<file path="config.mk">
export PLATFORM = ihp-sg13g2
export DESIGN_NAME = muldiv_unit_flat
export DESIGN_NICKNAME = d
export VERILOG_FILES = /design/src/rtl/muldiv_pkg.sv /design/src/rtl/muldiv_if.sv /design/src/rtl/muldiv_step.sv /design/src/rtl/muldiv_unit.sv /design/src/flat_wrapper.sv
export SDC_FILE = /design/constraint.sdc
export NUM_CORES = 1
export LEC_CHECK = 0
export BUFFER_PORTS_ARGS = -buffer_cell sg13g2_buf_2
export CORE_MARGIN = 20
export CORE_UTILIZATION = 29
export CTS_CLUSTER_SIZE = 7
export DETAILED_ROUTE_END_ITERATION = 16
export SYNTH_ARGS = -nofsm -noshare
export SYNTH_HDL_FRONTEND = slang
export SYNTH_HIERARCHICAL = 1
export SYNTH_SLANG_ARGS = --single-unit
</file>
<file path="constraint.sdc">
create_clock -name clk -period 6.7 [get_ports clk]
set_input_delay 1.005 -clock clk [delete_from_list [all_inputs] [get_ports clk]]
set_output_delay 1.005 -clock clk [all_outputs]
set_load 0.05 [all_outputs]
</file>
<file path="src/rtl/muldiv_pkg.sv">
// muldiv_pkg: shared operation encodings, FSM state encoding and default width
// for the iterative multiply/divide unit.
package muldiv_pkg;

  localparam int DEFAULT_WIDTH = 32;

  typedef enum logic [2:0] {
    OP_MULT  = 3'd0,
    OP_MULTU = 3'd1,
    OP_DIV   = 3'd2,
    OP_DIVU  = 3'd3,
    OP_MTHI  = 3'd4,
    OP_MTLO  = 3'd5
  } op_e;

  typedef enum logic [1:0] {
    ST_IDLE = 2'd0,
    ST_RUN  = 2'd1,
    ST_DONE = 2'd2
  } state_e;

endpackage

</file>
<file path="src/rtl/muldiv_if.sv">
// muldiv_if: request/result bundle of the multiply/divide unit.
// master drives the request side, slave is the unit itself.
interface muldiv_if #(parameter int WIDTH = 32);
  logic             start;
  logic [2:0]       op;
  logic [WIDTH-1:0] in1;
  logic [WIDTH-1:0] in2;
  logic             flush;
  logic             busy;
  logic             done;
  logic             div_zero;
  logic [WIDTH-1:0] hi;
  logic [WIDTH-1:0] lo;

  modport master (output start, op, in1, in2, flush,
                  input  busy, done, div_zero, hi, lo);
  modport slave  (input  start, op, in1, in2, flush,
                  output busy, done, div_zero, hi, lo);
endinterface

</file>
<file path="src/rtl/muldiv_step.sv">
// muldiv_step: one combinational iteration of shift-add multiply or
// restoring divide. A single (WIDTH+1)-bit adder serves both: multiply adds
// the multiplicand when the multiplier LSB is set, divide subtracts the
// divisor from the left-shifted partial remainder.
module muldiv_step #(parameter int WIDTH = 32) (
  input  logic             is_div,
  input  logic [WIDTH-1:0] acc,
  input  logic [WIDTH-1:0] mq,
  input  logic [WIDTH-1:0] opnd,
  output logic [WIDTH-1:0] acc_nxt,
  output logic [WIDTH-1:0] mq_nxt
);

  logic [WIDTH:0] add_a;
  logic [WIDTH:0] add_b;
  logic           add_cin;
  logic [WIDTH:0] sum;

  // Select adder operands, then shift the result into acc/mq.
  always_comb begin
    add_a   = {1'b0, acc};
    add_b   = '0;
    add_cin = 1'b0;
    acc_nxt = acc;
    mq_nxt  = mq;
    if (is_div) begin
      add_a   = {acc, mq[WIDTH-1]};
      add_b   = ~{1'b0, opnd};
      add_cin = 1'b1;
    end else if (mq[0]) begin
      add_b   = {1'b0, opnd};
    end
    sum = add_a + add_b + {{WIDTH{1'b0}}, add_cin};
    if (is_div) begin
      // Top bit set means the trial subtraction went negative: restore.
      if (!sum[WIDTH]) begin
        acc_nxt = sum[WIDTH-1:0];
        mq_nxt  = {mq[WIDTH-2:0], 1'b1};
      end else begin
        acc_nxt = add_a[WIDTH-1:0];
        mq_nxt  = {mq[WIDTH-2:0], 1'b0};
      end
    end else begin
      acc_nxt = sum[WIDTH:1];
      mq_nxt  = {sum[0], mq[WIDTH-1:1]};
    end
  end

endmodule

</file>
<file path="src/rtl/muldiv_unit.sv">
// muldiv_unit: HI/LO multiply/divide unit with IDLE/RUN/DONE control.
// Signed ops run on magnitudes and fix the signs when the result is written.
// Build option: define MULDIV_FAST_MUL_EN for single-cycle MULT/MULTU.
module muldiv_unit
  import muldiv_pkg::*;
#(parameter int WIDTH = DEFAULT_WIDTH) (
  input  logic     clk,
  input  logic     rst_n,
  muldiv_if.slave  bus
);

  localparam int CW = $clog2(WIDTH) + 1;

  state_e                  state_q, state_d;
  logic [CW-1:0]           cnt_q, cnt_d;
  logic [WIDTH-1:0]        acc_q, acc_d, mq_q, mq_d, opnd_q, opnd_d;
  logic [WIDTH-1:0]        a_raw_q, a_raw_d, hi_q, hi_d, lo_q, lo_d;
  logic                    is_div_q, is_div_d, neg_res_q, neg_res_d;
  logic                    neg_rem_q, neg_rem_d, dz_q, dz_d;
  logic                    div_zero_q, div_zero_d;
  logic [WIDTH-1:0]        acc_nxt, mq_nxt, mag1, mag2;
  logic signed [WIDTH-1:0] in1_s, in2_s;
  logic                    signed_op, sgn1, sgn2, accept;
  op_e                     op_in;

  function automatic logic [WIDTH-1:0] cond_neg(input logic [WIDTH-1:0] x,
                                                input logic neg);
    return neg ? -x : x;
  endfunction

  function automatic logic [2*WIDTH-1:0] cond_neg_w(input logic [2*WIDTH-1:0] x,
                                                    input logic neg);
    return neg ? -x : x;
  endfunction

  assign op_in     = op_e'(bus.op);
  assign in1_s     = bus.in1;
  assign in2_s     = bus.in2;
  assign signed_op = (op_in == OP_MULT) || (op_in == OP_DIV);
  assign sgn1      = signed_op && (in1_s < 0);
  assign sgn2      = signed_op && (in2_s < 0);
  assign mag1      = cond_neg(bus.in1, sgn1);
  assign mag2      = cond_neg(bus.in2, sgn2);
  assign accept    = (state_q != ST_RUN) && bus.start && !bus.flush;

`ifdef MULDIV_FAST_MUL_EN
  logic [2*WIDTH-1:0] fast_prod;
  assign fast_prod = {{WIDTH{1'b0}}, mag1} * {{WIDTH{1'b0}}, mag2};
`endif

  muldiv_step #(.WIDTH(WIDTH)) u_step (
    .is_div  (is_div_q),
    .acc     (acc_q),
    .mq      (mq_q),
    .opnd    (opnd_q),
    .acc_nxt (acc_nxt),
    .mq_nxt  (mq_nxt)
  );

  // Next-state, operand capture, iteration and result write-back.
  always_comb begin
    state_d    = state_q;
    cnt_d      = cnt_q;
    acc_d      = acc_q;
    mq_d       = mq_q;
    opnd_d     = opnd_q;
    a_raw_d    = a_raw_q;
    is_div_d   = is_div_q;
    neg_res_d  = neg_res_q;
    neg_rem_d  = neg_rem_q;
    dz_d       = dz_q;
    hi_d       = hi_q;
    lo_d       = lo_q;
    div_zero_d = 1'b0;
    case (state_q)
      ST_RUN: begin
        if (bus.flush) begin
          state_d = ST_IDLE;
        end else begin
          acc_d = acc_nxt;
          mq_d  = mq_nxt;
          cnt_d = cnt_q + 1'b1;
          if (cnt_q == CW'(WIDTH - 1)) begin
            state_d = ST_DONE;
            if (!is_div_q) begin
              {hi_d, lo_d} = cond_neg_w({acc_nxt, mq_nxt}, neg_res_q);
            end else if (dz_q) begin
              hi_d       = a_raw_q;
              lo_d       = '1;
              div_zero_d = 1'b1;
            end else begin
              lo_d = cond_neg(mq_nxt, neg_res_q);
              hi_d = cond_neg(acc_nxt, neg_rem_q);
            end
          end
        end
      end
      default: begin
        state_d = ST_IDLE;
        if (accept) begin
          case (op_in)
            OP_MULT, OP_MULTU: begin
`ifdef MULDIV_FAST_MUL_EN
              {hi_d, lo_d} = cond_neg_w(fast_prod, sgn1 ^ sgn2);
              state_d      = ST_DONE;
`else
              state_d   = ST_RUN;
              cnt_d     = '0;
              acc_d     = '0;
              is_div_d  = 1'b0;
              opnd_d    = mag1;
              mq_d      = mag2;
              neg_res_d = sgn1 ^ sgn2;
`endif
            end
            OP_DIV, OP_DIVU: begin
              state_d   = ST_RUN;
              cnt_d     = '0;
              acc_d     = '0;
              is_div_d  = 1'b1;
              opnd_d    = mag2;
              mq_d      = mag1;
              neg_res_d = sgn1 ^ sgn2;
              neg_rem_d = sgn1;
              dz_d      = (bus.in2 == '0);
              a_raw_d   = bus.in1;
            end
            OP_MTHI: hi_d = bus.in1;
            OP_MTLO: lo_d = bus.in1;
            default: ;
          endcase
        end
      end
    endcase
  end

  // State and datapath registers, cleared asynchronously.
  always_ff @(posedge clk or negedge rst_n) begin
    if (!rst_n) begin
      state_q    <= ST_IDLE;
      cnt_q      <= '0;
      acc_q      <= '0;
      mq_q       <= '0;
      opnd_q     <= '0;
      a_raw_q    <= '0;
      is_div_q   <= 1'b0;
      neg_res_q  <= 1'b0;
      neg_rem_q  <= 1'b0;
      dz_q       <= 1'b0;
      hi_q       <= '0;
      lo_q       <= '0;
      div_zero_q <= 1'b0;
    end else begin
      state_q    <= state_d;
      cnt_q      <= cnt_d;
      acc_q      <= acc_d;
      mq_q       <= mq_d;
      opnd_q     <= opnd_d;
      a_raw_q    <= a_raw_d;
      is_div_q   <= is_div_d;
      neg_res_q  <= neg_res_d;
      neg_rem_q  <= neg_rem_d;
      dz_q       <= dz_d;
      hi_q       <= hi_d;
      lo_q       <= lo_d;
      div_zero_q <= div_zero_d;
    end
  end

  assign bus.busy     = (state_q == ST_RUN);
  assign bus.done     = (state_q == ST_DONE);
  assign bus.div_zero = div_zero_q;
  assign bus.hi       = hi_q;
  assign bus.lo       = lo_q;

endmodule

</file>
<file path="src/flat_wrapper.sv">
// flat-port wrapper written by rule: the top's interface ports become plain ports
module muldiv_unit_flat import muldiv_pkg::*;
#(parameter int WIDTH = DEFAULT_WIDTH)
  (clk, rst_n, bus_start, bus_op, bus_in1, bus_in2, bus_flush, bus_busy, bus_done, bus_div_zero, bus_hi, bus_lo);
  muldiv_if #(.WIDTH(WIDTH)) bus_i ();
  input  logic clk;
  input  logic rst_n;
  input wire logic [$bits(bus_i.start)-1:0] bus_start;
  input wire logic [$bits(bus_i.op)-1:0] bus_op;
  input wire logic [$bits(bus_i.in1)-1:0] bus_in1;
  input wire logic [$bits(bus_i.in2)-1:0] bus_in2;
  input wire logic [$bits(bus_i.flush)-1:0] bus_flush;
  output wire logic [$bits(bus_i.busy)-1:0] bus_busy;
  output wire logic [$bits(bus_i.done)-1:0] bus_done;
  output wire logic [$bits(bus_i.div_zero)-1:0] bus_div_zero;
  output wire logic [$bits(bus_i.hi)-1:0] bus_hi;
  output wire logic [$bits(bus_i.lo)-1:0] bus_lo;
  assign bus_i.start = bus_start;
  assign bus_i.op = bus_op;
  assign bus_i.in1 = bus_in1;
  assign bus_i.in2 = bus_in2;
  assign bus_i.flush = bus_flush;
  assign bus_busy = bus_i.busy;
  assign bus_done = bus_i.done;
  assign bus_div_zero = bus_i.div_zero;
  assign bus_hi = bus_i.hi;
  assign bus_lo = bus_i.lo;
  muldiv_unit #(.WIDTH(WIDTH)) u_core (.clk(clk), .rst_n(rst_n), .bus(bus_i));
endmodule
</file>
# After elaboration in Yosys (flattened, before gate mapping)
# Index checks and enable logic that the tools add are counted.
totals:
  register_bits: 205
  output_inout_bits: 67
classes:
  n_addsub: 8
  magnitude_cmp: 2
  eq_ne: 12
  muxes: 51
  bitwise: 3
  n_reduce_logical: 24
ops:
  columns: ["op", "count"]
  rows:
  - ["2-to-1 mux 32 bit", 29]
  - ["negation 32 bit", 4]
  - ["one-hot mux 32 bit (2 select lines)", 2]
  - ["2-to-1 mux 33 bit", 2]
  - ["< comparator 32 x 1 -> 1 bit, second input constant", 2]
  - ["2-to-1 mux 64 bit", 1]
  - ["negation 64 bit", 1]
  - ["adder 33 x 1 -> 33 bit", 1]
  - ["adder 33 bit", 1]
  - ["NOT 32 -> 33 bit", 1]
  - ["logical NOT 32 bit", 1]
  - ["2-to-1 mux 6 bit", 4]
  - ["AND reduction 3 bit", 5]
  - ["nonzero test 2 bit", 5]
  - ["2-to-1 mux 1 bit", 8]
  - ["2-to-1 mux 2 bit", 4]
  - ["AND reduction 4 bit", 2]
  - ["adder 6 x 1 -> 6 bit, second input constant", 1]
  - ["equality test 3 x 2 -> 1 bit, second input constant", 2]
  - ["equality test 3 bit, second input constant", 2]
  - ["equality test 6 x 5 -> 1 bit, second input constant", 1]
  - ["logical AND 1 bit", 4]
  - ["inequality test 2 x 1 -> 1 bit, second input constant", 2]
  - ["OR reduction 2 bit", 2]
  - ["13 further kinds", 13]

# Longest topological paths before layout
# Gate-level depths: netlist of run 1.
depth:
  ltp_word: 13
  depth_mapped: 29

# Hierarchy
# Netlist of run 1, hierarchy kept.
by_module_without_submodules:
  columns: ["module", "n_inst", "cells_each", "area_per_inst_um2", "seq_area_each_um2"]
  rows:
  - ["muldiv_unit", 1, 1816, 26184.4, 10042.7]
  - ["muldiv_step", 1, 882, 9384.9, 0.0]

# Worst setup path after synthesis of run 1
# No wires, ideal clock.
synth_timing:
  kind: "register -> register"
  from: "register u_core.mq_q[0]"
  to: "register u_core.hi_q[26], in the netlist u_core/bus.hi[26]"
  setup_time_ns: 0.119
  t_arrival_ns: 3.310
  slack_ns: 3.272
  path_stages_with_launch: 28
  path_buffers: 8
  period_less_slack_ns: 3.428
  cell_sequence: "dfrbpq_1 -> buf_8 -> a21o_2 -> nand3_1 -> a221oi_1 -> nand3b_1 -> and4_2 -> a21oi_2 -> a21o_1 -> nand4_1 -> nand4_1 -> nand2_2 -> buf_8 -> xor2_1 -> buf_8 -> buf_8 -> mux2_1 -> mux2_1 -> buf_4 -> nor4_1 -> buf_2 -> and3_1 -> buf_8 -> nand4_1 -> buf_2 -> nor3_1 -> mux2_1 -> a21o_1"
synth_via:
  elab_chain_len: 13
  elab_cells_between_ends: 17
synth_rtl:
  columns: ["element", "line_no", "text"]
  rows:
  - ["start, declared", "muldiv_unit.sv:16", "logic [WIDTH-1:0] acc_q, acc_d, mq_q, mq_d, opnd_q, opnd_d;"]
  - ["start signal, assigned", "muldiv_unit.sv:157", "mq_q <= mq_d;"]
  - ["2-to-1 mux 32 bit (*)", "muldiv_step.sv:30", "end else if (mq[0]) begin"]
  - ["2-to-1 mux 33 bit (*)", "muldiv_step.sv:26", "if (is_div) begin"]
  - ["adder 33 bit (*)", "muldiv_step.sv:33", "sum = add_a + add_b + {{WIDTH{1'b0}}, add_cin};"]
  - ["adder 33 x 1 -> 33 bit (*)", "muldiv_step.sv:33", null]
  - ["2-to-1 mux 32 bit", "muldiv_step.sv:36", "if (!sum[WIDTH]) begin"]
  - ["2-to-1 mux 32 bit (*)", "muldiv_step.sv:34", "if (is_div) begin"]
  - ["named net u_core.acc_nxt[14]", "muldiv_unit.sv:21", "logic [WIDTH-1:0] acc_nxt, mq_nxt, mag1, mag2;"]
  - ["negation 32 bit", "muldiv_unit.sv:28", "return neg ? -x : x;"]
  - ["2-to-1 mux 32 bit", "muldiv_unit.sv:28", null]
  - ["2-to-1 mux 32 bit", "muldiv_unit.sv:87", "end else if (dz_q) begin"]
  - ["2-to-1 mux 32 bit (*)", "muldiv_unit.sv:85", "if (!is_div_q) begin"]
  - ["2-to-1 mux 32 bit (*)", "muldiv_unit.sv:83", "if (cnt_q == CW'(WIDTH - 1)) begin"]
  - ["2-to-1 mux 32 bit (*)", "muldiv_unit.sv:77", "if (bus.flush) begin"]
  - ["2-to-1 mux 32 bit (*)", "muldiv_unit.sv:75", "case (state_q)"]
  - ["end signal, assigned", "muldiv_unit.sv:164", "hi_q <= hi_d;"]
  - ["end, declared", "muldiv_unit.sv:17", "logic [WIDTH-1:0] a_raw_q, a_raw_d, hi_q, hi_d, lo_q, lo_d;"]
# Mark *: on every way through the listed nets, which the timed path passes. The rest lies on a longest branch. The select of a mux whose other input is x is not followed.
# A chain may end at the register's enable or synchronous reset.

# Worst setup path after layout of run 1
layout_timing:
  from: "register u_core.is_div_q"
  to: "register u_core.hi_q[30], in the netlist u_core/bus.hi[30]"
layout_via:
  elab_chain_len: 12
  elab_cells_between_ends: 18
layout_rtl:
  columns: ["element", "line_no", "text"]
  rows:
  - ["start, declared", "muldiv_unit.sv:18", "logic is_div_q, is_div_d, neg_res_q, neg_res_d;"]
  - ["start signal, assigned", "muldiv_unit.sv:160", "is_div_q <= is_div_d;"]
  - ["2-to-1 mux 33 bit", "muldiv_step.sv:26", null]
  - ["adder 33 bit", "muldiv_step.sv:33", null]
  - ["adder 33 x 1 -> 33 bit", "muldiv_step.sv:33", null]
  - ["2-to-1 mux 32 bit", "muldiv_step.sv:36", null]
  - ["2-to-1 mux 32 bit (*)", "muldiv_step.sv:34", null]
  - ["named net u_core.acc_nxt[8]", "muldiv_unit.sv:21", null]
  - ["negation 32 bit", "muldiv_unit.sv:28", null]
  - ["2-to-1 mux 32 bit", "muldiv_unit.sv:28", null]
  - ["2-to-1 mux 32 bit", "muldiv_unit.sv:87", null]
  - ["2-to-1 mux 32 bit (*)", "muldiv_unit.sv:85", null]
  - ["2-to-1 mux 32 bit (*)", "muldiv_unit.sv:83", null]
  - ["2-to-1 mux 32 bit (*)", "muldiv_unit.sv:77", null]
  - ["2-to-1 mux 32 bit (*)", "muldiv_unit.sv:75", null]
# Marks and branches as above.

==> results of run 1 <==
## cells in the mapped netlist (18+ instances only)
library cell	count
o21ai_1	294
nand2_1	218
dfrbpq_1	205
buf_1	191
nor2_1	178
mux2_1	148
a21oi_1	140
inv_1	129
nand3_1	120
buf_2	113
a22oi_1	100
nor3_1	98
xnor2_1	95
a21o_1	76
xor2_1	59
nand4_1	57
a221oi_1	55
nand2b_1	52
and2_1	45
nand3b_1	43
buf_4	41
nor2b_1	37
nor4_1	31
or2_1	31
and3_1	29
or4_1	25
or3_1	21
nor4_2	18
## area by class of cell
class	instances	area share
flip-flops and latches	205	0.270
multi-input cells	2000	0.575
clock buffers	42	0.0512
inverters	131	0.0193
repair buffers	403	0.0853
## sequential cells by signal (all words and copies together) (netlist names)
register / count
u_core/mq_q: 32
u_core/dz_q: 1
u_core/state_q: 2
u_core/opnd_q: 32
u_core/is_div_q: 1
u_core/bus.lo: 32
u_core/neg_rem_q: 1
u_core/neg_res_q: 1
u_core/a_raw_q: 32
u_core/cnt_q: 6
u_core/bus.div_zero: 1
u_core/acc_q: 32
u_core/bus.hi: 32
## how the worst min path moves through the flow
| stage | from | endpoint | slack (ns) |
|---|---|---|---|
| floorplan | u_core/opnd_q[3] | u_core/opnd_q[3] | 0.26 |
| global placement | u_core/a_raw_q[3] | u_core/a_raw_q[3] | 0.27 |
| detailed placement | u_core/opnd_q[7] | u_core/opnd_q[7] | 0.28 |
| CTS | u_core/opnd_q[7] | u_core/opnd_q[7] | 0.28 |
| global route | u_core/bus.lo[26] | u_core/bus.lo[26] | 0.29 |
| finish | u_core/opnd_q[7] | u_core/opnd_q[7] | 0.28 |
## stage by stage
step | total power [mW] | setup slack, ns
after CTS | 6.05 | 1.65
after floorplan | 4.12 | 3.27
after global placement | 4.70 | 1.80
after global routing | 6.38 | 1.12
final | 6.12 | 1.52
after detailed placement | 4.71 | 1.68
## metal layers
| layer | vias up | wire (microns) | share of wire |
|---|---|---|---|
| Metal2 | 9837 | 47400 | 0.44 |
| Metal4 | 62 | 8200 | 0.076 |
| Metal1 | 9677 | - | - |
| Metal3 | 1123 | 51000 | 0.48 |
| Metal5 | - | 686 | 0.0064 |
## cell families (layout without fill, tap and decap cells)
family / Yosys count / after routing
simple gates: 1029 / 1029
flops: 205 / 205
buf+inv: 493 / 576
compound gates: 669 / 669
xor+xnor: 154 / 154
mux: 148 / 148
## power by group through the flow
stage	logic [mW]	clock network, mW	registers, mW
floorplan	1.80	0	2.31
global placement	2.39	0	2.31
detailed placement	2.40	0	2.31
CTS	2.41	1.34	2.30
global route	2.66	1.39	2.33
finish	2.47	1.35	2.30
## worst max-delay path: cells and delay by family (launching register included)
family,cells,cell delay (ns)
simple gates,9,1.77
buf+inv,7,1.29
mux,4,0.83
compound gates,5,0.63
xor+xnor,1,0.33
flops,1,0.19
==> impl_metrics.csv, run 1 <==
group,metric,value,unit
clocking,clockBufferDepth,3,
global_route,grtUsagemetal2,0.198,
detailed_routing,dr.pass1.iters,5,
synth,synth_compound_area_frac,0.192,
placed_design,dpl.cell_count,2739,
synth,synthMuxAreaShare,0.0755,
worst_setup_path,critPathMaxFanout,8,
clocking,cts_sinks,205,
clocking,cts_setup_buffers,0,
floorplan,io_pins,138,
floorplan,die_area,152000,sq um
min_path,hold_depth,2,
detailed_routing,drt_iter0_drc,1983,
detailed_routing,totalWireLength,107000,microns
clocking,cts_hold_buf,0,
global_route,top_usage_layer,"Metal2",
synth,yosys.area.top_type_share,0.282,
timing,tightestPinTransition,0.565,ns
cells_and_area,drive_gt1_frac,0.0762,
placed_design,portBuffers,137,
worst_setup_path,endpoint,"u_core/bus.hi[30]",
power,sw_frac_of_total,0.370,
power,p_switching,2.27,mW
cells_and_area,final_cell_area,37200,sq um
synth,synth.cell_area,35600,sq um
detailed_routing,vias,20700,
synth,synth_cells,2698,
floorplan,die_h,390,microns
worst_setup_path,crit_path_top_delay_cell,"nor4_1",
synth,yosysTopAreaCell,"dfrbpq_1",
timing,setup_viol,0,
detailed_routing,avgRoutedWirePerCell,38.6,microns
timing,hold_ws,0.283,ns
synth,yosys_warnings,5,
power,sequentialPowerShare,0.376,
cells_and_area,final_common_cell,"o21ai_1",
worst_setup_path,worstReg2RegEnd,"u_core/bus.hi[30]",
cells_and_area,nFillCells,8124,
global_route,grt_pass1_wl,155000,microns
cells_and_area,multi_input_area,21400,sq um
timing,hold_viol_final,0,
floorplan,rows,91,
timing,report.final.slew_viol_count,0,
worst_setup_path,r2r-start,"u_core/is_div_q",
synth,synthSimpleGateAreaFrac,0.270,
power,power.density,164,nW/um^2
synth,synth_xor_area_frac,0.0628,
floorplan,fp.dieW,390,microns
detailed_routing,drt.antenna.violating_nets,0,
worst_setup_path,rrSetupSlack,1.52,ns
power,intPower,3.85,mW
worst_setup_path,crit_path_end_kind,"flop",
worst_setup_path,worstSetupPathType,"reg -> reg",
global_route,antenna_found_initial,0,
clocking,insertion_delay,0.26,ns
worst_setup_path,crit_start,"u_core/is_div_q",
worst_setup_path,r2r_cells,26,
synth,synth_nets,2769,
cells_and_area,diodes,0,
cells_and_area,final_core_util,0.309,
floorplan,core,120000,sq um
floorplan,tapCellCount,0,
global_route,grtUsageTotal,0.0881,
placed_design,dp_hpwl,89000,microns
timing,clock.fmax,193,MHz
clocking,cts-buffers-inserted,39,
cells_and_area,final_cell_mix,"o21ai_1, buf_1, nand2_1, dfrbpq_1, nor2_1",
global_route,overflow,0,
clocking,cts_root_buffer,"buf_16",
min_path,hold_path_class,"reg -> reg",
global_route,grt_use_metal4,0.00599,
worst_setup_path,cp.arrival,5.33,ns
clocking,path_clk_slew,0.02,ns
timing,timing.setup.tns,0,ns
clocking,post_cts_resized,0,
timing,min_period,5.18,ns
placed_design,gp_congestion,0.563,
timing,fin_crit_sh,0.773,
synth,yosys-top-cells-area,"dfrbpq_1, mux2_1, o21ai_1",
power,p_leak,5360,nW
cells_and_area,nets,2851,
floorplan,initial_core_util,0.296,
power,p_comb_frac,0.403,
worst_setup_path,slowest_delay,0.49,ns
detailed_routing,drc,0,
worst_setup_path,crit_top_cell,"buf_1",
synth,syn_area_per_cell,13.2,sq um
cells_and_area,area_growth,4.64,%
timing,rsz0062_at_grt,"false",
detailed_routing,viasPerCell,7.44,
synth,synth_comb_area_leader,"simple AND/OR/NAND/NOR gates",
cells_and_area,seq_area,10000,sq um
global_route,grt_max_degree,9,
power,vdd_drop_max,0.00279,V
synth,synthFlopType,"dfrbpq_1",
timing,fanout_violations,0,
synth,synth-seq-cells,205,
placed_design,place_area,35300,sq um
synth,ys_types,39,
global_route,use_metal3,0.152,
clocking,tritoncts,"built",
flow_run,drv_cap,0,
cells_and_area,layout.cells.non_filler,2781,
worst_setup_path,crit_path_start_kind,"flop",
synth,seq_area_frac_synth,0.282,
global_route,grt_pass1_vias,19900,
timing,maxSlewHeadroom,0.775,
run_status,outcome,"complete, no violations",
worst_setup_path,required,6.85,ns
power,pwr-share-clk,0.221,
clocking,cts_max_level,3,
timing,skew,0.00660,ns
No activity file was read; power rests on OpenSTA's default activity.
==> inputs of run 2 (changes only) <==
- clock period: 6.7 -> 4.4 ns (I/O delays scaled with it)
==> run 2 against run 1 <==
Die area is the same. Sequential share of layout area shrank 0.30 points. Cell area increased by 1.1%. Largest power group unchanged.
==> impl_metrics.csv, run 2 (synthesized netlist as in run 1, its figures left out) <==
group,metric,value,unit
cells_and_area,final_cell_mix,"buf_1, o21ai_1, nand2_1, dfrbpq_1, nor2_1",
timing,setup_viol,0,
worst_setup_path,cp.arrival,4.32,ns
flow_run,drv_cap,0,
power,sequentialPowerShare,0.371,
power,sw_frac_of_total,0.371,
worst_setup_path,crit_path_top_delay_cell,"dfrbpq_1",
global_route,grt_max_degree,9,
clocking,tritoncts,"built",
detailed_routing,vias,21000,
power,power.density,251,nW/um^2
worst_setup_path,slowest_delay,0.29,ns
detailed_routing,drc,0,
placed_design,dp_hpwl,88700,microns
cells_and_area,final_core_util,0.313,
global_route,antenna_found_initial,0,
detailed_routing,drt_iter0_drc,2077,
worst_setup_path,worstSetupPathType,"reg -> reg",
timing,tightestPinTransition,0.505,ns
detailed_routing,wl_metal4,10100,microns
worst_setup_path,required,4.54,ns
detailed_routing,totalWireLength,107000,microns
floorplan,tapCellCount,0,
cells_and_area,nets,2901,
cells_and_area,final_cell_area,37600,sq um
power,p_comb_frac,0.412,
power,intPower,5.93,mW
global_route,grt_pass1_vias,19900,
clocking,cts_sinks,205,
detailed_routing,avgRoutedWirePerCell,37.8,microns
global_route,grtUsageTotal,0.0876,
placed_design,place_area,35600,sq um
global_route,overflow,0,
clocking,insertion_delay,0.26,ns
timing,fin_ws,0.221,ns
clocking,cts_hold_buf,0,
floorplan,core,120000,sq um
detailed_routing,dr.pass1.iters,5,
power,p_switching,3.50,mW
placed_design,portBuffers,137,
power,p_leak,5320,nW
detailed_routing,drt.antenna.violating_nets,0,
min_path,hold_path_class,"reg -> reg",
detailed_routing,metal2Wirelength,45800,microns
power,pwr-share-clk,0.217,
placed_design,pre_cts_ws,0.212,ns
power,vdd_drop_max,0.00645,V
run_status,outcome,"complete, no violations",
worst_setup_path,crit_chain,"buf_1 -> buf_1 -> a21o_1 -> nand3_1 -> a22oi_1 -> and3_1 -> a221oi_1 -> or4_1 -> a21o_1 -> nand4_1 -> nand4_1 -> nand2_2 -> xor2_1 -> buf_2 -> buf_2 -> buf_1 -> mux2_1 -> mux2_1 -> nor3_1 -> and4_2 -> nand4_1 -> mux2_1 -> a221oi_1 -> a21o_1",
timing,report.final.slew_viol_count,0,
detailed_routing,dr_wl_metal3,50500,microns
clocking,clockBufferDepth,3,
worst_setup_path,crit_path_start_kind,"flop",
timing,min_period,4.18,ns
timing,fanout_violations,0,
timing,maxSlewHeadroom,0.799,
timing,clock.fmax,239,MHz
cells_and_area,drive_gt1_frac,0.0812,
clocking,cts_max_level,3,
cells_and_area,final_common_cell,"buf_1",
timing,skew,0.00676,ns
placed_design,gp_congestion,0.545,
clocking,cts-buffers-inserted,39,
cells_and_area,area_growth,5.82,%
clocking,cts_root_buffer,"buf_16",
cells_and_area,diodes,0,
worst_setup_path,crit_path_end_kind,"flop",
floorplan,rows,91,
floorplan,fp.dieW,390,microns
floorplan,initial_core_util,0.296,
worst_setup_path,critPathMaxFanout,8,
clocking,path_clk_slew,0.02,ns
timing,fin_crit_sh,0.950,
floorplan,die_h,390,microns
detailed_routing,viasPerCell,7.40,
global_route,grt_pass1_wl,154000,microns
floorplan,die_area,152000,sq um
floorplan,io_pins,138,
timing,hold_viol_final,0,
## run 2: path summary, 6_finish.rpt
| path | from | end | slack (ns) | cells after the start |
|---|---|---|---|---|
| worst max-delay path | u_core/mq_q[0] | u_core/bus.hi[31] | 0.22 | 24 |
| worst min-delay path | u_core/opnd_q[7] | u_core/opnd_q[7] | 0.28 | 2 |
| worst max register to register | u_core/mq_q[0] | u_core/bus.hi[31] | 0.22 | 24 |
| worst min register to register | u_core/opnd_q[7] | u_core/opnd_q[7] | 0.28 | 2 |
| max in group asynchronous | rst_n | u_core/acc_q[24] | 2.49 | 6 |
| min in group asynchronous | rst_n | u_core/cnt_q[3] | 0.67 | 1 |
## run 2: layout make-up
| class | count | area (sq um) |
|---|---|---|
| Fill cell | 8167 | 82700 |
| Multi-Input combinational cell | 2000 | 21400 |
| Sequential cell | 205 | 10000 |
| Timing Repair Buffer | 453 | 3570 |
| Clock buffer | 42 | 1910 |
| Inverter | 131 | 717 |
## run 2: power groups by stage
stage / clock network (mW) / registers (mW) / logic (mW)
2_1_floorplan: 0 / 3.52 / 2.75
3_3_place_gp: 0 / 3.52 / 3.74
3_5_place_dp: 0 / 3.52 / 3.75
4_1_cts: 2.03 / 3.51 / 3.77
5_1_grt: 2.11 / 3.56 / 4.18
6_report: 2.05 / 3.51 / 3.89
## run 2: timing repair
item                                    CTS  global route
setup buffers                             0             9
endpoints found under the setup margin    0            20
resized for setup                         0             6
hold endpoints to repair                  0             0
## run 2: worst max-delay path, delay by kind of cell (launching register included)
kind | cells | cell delay [ns]
compound gates | 6 | 0.88
simple gates | 9 | 1.46
xor+xnor | 1 | 0.13
mux | 3 | 0.55
flops | 1 | 0.29
buf+inv | 5 | 0.77
## run 2: layer usage
layer   up-vias  global-route usage  share of wire
Metal3     1150               0.151           0.47
Metal1     9799                   -              -
Metal4       55             0.00815          0.094
Metal5        -             0.00104         0.0058
Metal2     9956               0.195           0.43
## run 2: metrics by stage
step / std cells / hold WS (ns) / TNS (ns) / power [mW]
after global routing: 2831 / 0.295 / -0.0449 / 9.85
after global placement: 2780 / 0.272 / 0 / 7.25
after detailed placement: 2780 / 0.275 / 0 / 7.27
after CTS: 2822 / 0.281 / 0 / 9.31
after floorplan: 2698 / 0.260 / 0 / 6.27
final: 2831 / 0.284 / 0 / 9.44
==> inputs of run 3 (changes only) <==
- SYNTH_HIERARCHICAL: 1 -> default
==> run 3 against run 2 <==
Critical path depth is 4 lower. Non-clock buffer count is 26 lower. Clock skew hardly changed. Sequential cell count stayed put. Utilization is 0.35 points lower. Sequential power is 3% higher. Clock-buffer cell count stayed put. Synthesized cell count is 1.4% lower. Maximum frequency is 3.7% higher. First-iteration DRC count is 31% lower. Largest cell class unchanged.
==> impl_metrics.csv, run 3 <==
group,metric,value,unit
run_status,outcome,"complete, no violations",
cells_and_area,final_cell_area,37000,sq um
synth,synth.cell_area,35200,sq um
detailed_routing,totalWireLength,100000,microns
cells_and_area,layout.cells.non_filler,2778,
power,finalPower,10.5,mW
power,p_leak,5340,nW
timing,fin_crit_sh,0.916,
synth,yosysTopAreaCell,"dfrbpq_1",
synth,synth-seq-cells,205,
floorplan,initial_core_util,0.294,
timing,hold_viol_final,0,
cells_and_area,final_common_cell,"o21ai_1",
global_route,grt_pass1_wl,145000,microns
synth,seq_area_frac_synth,0.285,
placed_design,pre_cts_ws,0.333,ns
clocking,cts_sinks,205,
floorplan,io_pins,138,
power,vdd_drop_max,0.00622,V
clocking,clockBufferDepth,3,
power,power.density,283,nW/um^2
cells_and_area,final_cell_mix,"o21ai_1, nand2_1, buf_1, dfrbpq_1, nor2_1",
detailed_routing,avgRoutedWirePerCell,36.1,microns
floorplan,tapCellCount,0,
clocking,insertion_delay,0.27,ns
timing,min_period,4.03,ns
clocking,tritoncts,"built",
global_route,grt_pass1_vias,19100,
synth,synth_cells,2659,
timing,skew,0.00648,ns
synth,netlist_top_cells_count,"o21ai_1, nand2_1, buf_1",
synth,syn_area_per_cell,13.2,sq um
worst_setup_path,cp.arrival,4.16,ns
global_route,grtUsageTotal,0.0841,
worst_setup_path,required,4.52,ns
global_route,antenna_found_initial,0,
clocking,cts_setup_buffers,0,
synth,yosys.area.top_type_share,0.285,
worst_setup_path,critPathMaxFanout,8,
cells_and_area,drive_gt1_frac,0.0770,
floorplan,die_h,389,microns
timing,rsz0062_at_grt,"true",
placed_design,dpl.cell_count,2732,
clocking,cts-buffers-inserted,39,
global_route,overflow,0,
timing,tightestPinTransition,0.601,ns
timing,maxSlewHeadroom,0.760,
detailed_routing,drt.antenna.violating_nets,0,
min_path,hold_path_class,"reg -> reg",
floorplan,core,120000,sq um
worst_setup_path,crit_path_start_kind,"flop",
synth,yosys-top-cells-area,"dfrbpq_1, o21ai_1, mux2_1",
floorplan,rows,91,
synth,synthFlopType,"dfrbpq_1",
timing,fin_ws,0.369,ns
worst_setup_path,crit_path_end_kind,"flop",
timing,setup_viol,0,
placed_design,dp_hpwl,83800,microns
worst_setup_path,crit_path_top_delay_cell,"nand4_1",
placed_design,portBuffers,137,
clocking,cts_root_buffer,"buf_16",
detailed_routing,drt_iter0_drc,1442,
detailed_routing,dr.pass1.iters,4,
clocking,post_cts_resized,0,
global_route,grt_max_degree,9,
cells_and_area,area_growth,5.11,%
clocking,path_clk_slew,0.02,ns
clocking,cts_hold_buf,0,
worst_setup_path,slowest_delay,0.31,ns
synth,synth_most_common_cell,"o21ai_1",
cells_and_area,nets,2848,
worst_setup_path,worstSetupPathType,"reg -> reg",
floorplan,fp.dieW,389,microns
detailed_routing,vias,19800,
floorplan,die_area,151000,sq um
worst_setup_path,crit_chain,"buf_4 -> nor2b_1 -> buf_1 -> a221oi_1 -> a221oi_1 -> and2_1 -> a21o_1 -> a21oi_1 -> nand3_1 -> buf_2 -> buf_1 -> a21oi_1 -> or3_1 -> a221oi_1 -> and4_1 -> nand4_1 -> o21ai_1 -> xnor2_1 -> nand2_1 -> a221oi_1",
clocking,cts_max_level,3,
placed_design,gp_congestion,0.544,
flow_run,drv_cap,0,
cells_and_area,final_core_util,0.309,
detailed_routing,viasPerCell,7.11,
timing,clock.fmax,248,MHz
synth,ys_types,42,
synth,synth_nets,2730,
timing,report.final.slew_viol_count,0,
detailed_routing,drc,0,
placed_design,place_area,35100,sq um
cells_and_area,diodes,0,
synth,yosys_warnings,1,
worst_setup_path,crit_top_cell,"a221oi_1",
timing,fanout_violations,0,
==> run 3: changes by cell type after synthesis, sizes merged, moves of 24 or more <==
cell,before,now
nand2,219,287
a22oi,100,33
nor3,102,47
inv,131,77
a21oi,142,191
nand4,57,29
nor4,49,21
xor2,59,84
nand2b,52,76
==> run 3: power by group <==
group / total (mW) / switching [mW] / internal [mW]
clock network: 2.05 / 0.656 / 1.39
registers: 3.60 / 0.387 / 3.22
logic: 4.83 / 3.09 / 1.75
total: 10.5 / 4.13 / 6.35
==> run 3: cell type report <==
cell class	count	area [sq um]
fillers	8050	82700
multi-input cells	2027	21300
flip-flops and latches	205	10000
repair buffers	427	3380
clock buffers	42	1910
inverters	77	426
==> run 3: metrics by stage <==
step                setup TNS, ns  hold WS (ns)
finish                          0         0.285
global route              -0.0487         0.299
CTS                             0         0.282
detailed placement              0         0.275
global placement                0         0.270
floorplan                       0         0.260
==> run 3: worst paths after layout <==
kind	startpoint	endpoint	slack, ns	cells past startpoint
setup / recovery	u_core.mq_q[0]	u_core.bus.hi[28]	0.37	20
hold / removal	u_core.opnd_q[9]	u_core.opnd_q[9]	0.28	2
setup reg to reg	u_core.mq_q[0]	u_core.bus.hi[28]	0.37	20
hold reg to reg	u_core.opnd_q[9]	u_core.opnd_q[9]	0.28	2
max in group asynchronous	rst_n	u_core.acc_q[18]	2.61	6
min in group asynchronous	rst_n	u_core.bus.lo[14]	0.64	1
==> run 3: kinds of logic (layout without fill, tap and decap cells) <==
logic type | count (synthesis) | in the layout | synth area share
flops | 205 | 205 | 0.285
xor+xnor | 197 | 197 | 0.0812
compound gates | 687 | 687 | 0.199
simple gates | 991 | 991 | 0.246
mux | 152 | 152 | 0.0784
buf+inv | 427 | 546 | 0.111
==> run 3: worst max-delay path, delay by kind of cell, from the launching register on <==
family                    cells  cell delay (ns)
xor gates and xnor gates      1             0.12
AOI/OAI and AO/OA             8             1.32
and+or+nand+nor               7             1.42
DFF                           1             0.28
buffers and inverters         4             0.74
==> run 3: routing by layer <==
layer,up-vias,wire (microns),share of wire,track usage
Metal5,-,1280,0.013,0.00326
Metal4,47,6580,0.066,0.00415
Metal2,9399,45800,0.46,0.191
Metal3,844,46600,0.46,0.142
Metal1,9471,-,-,-
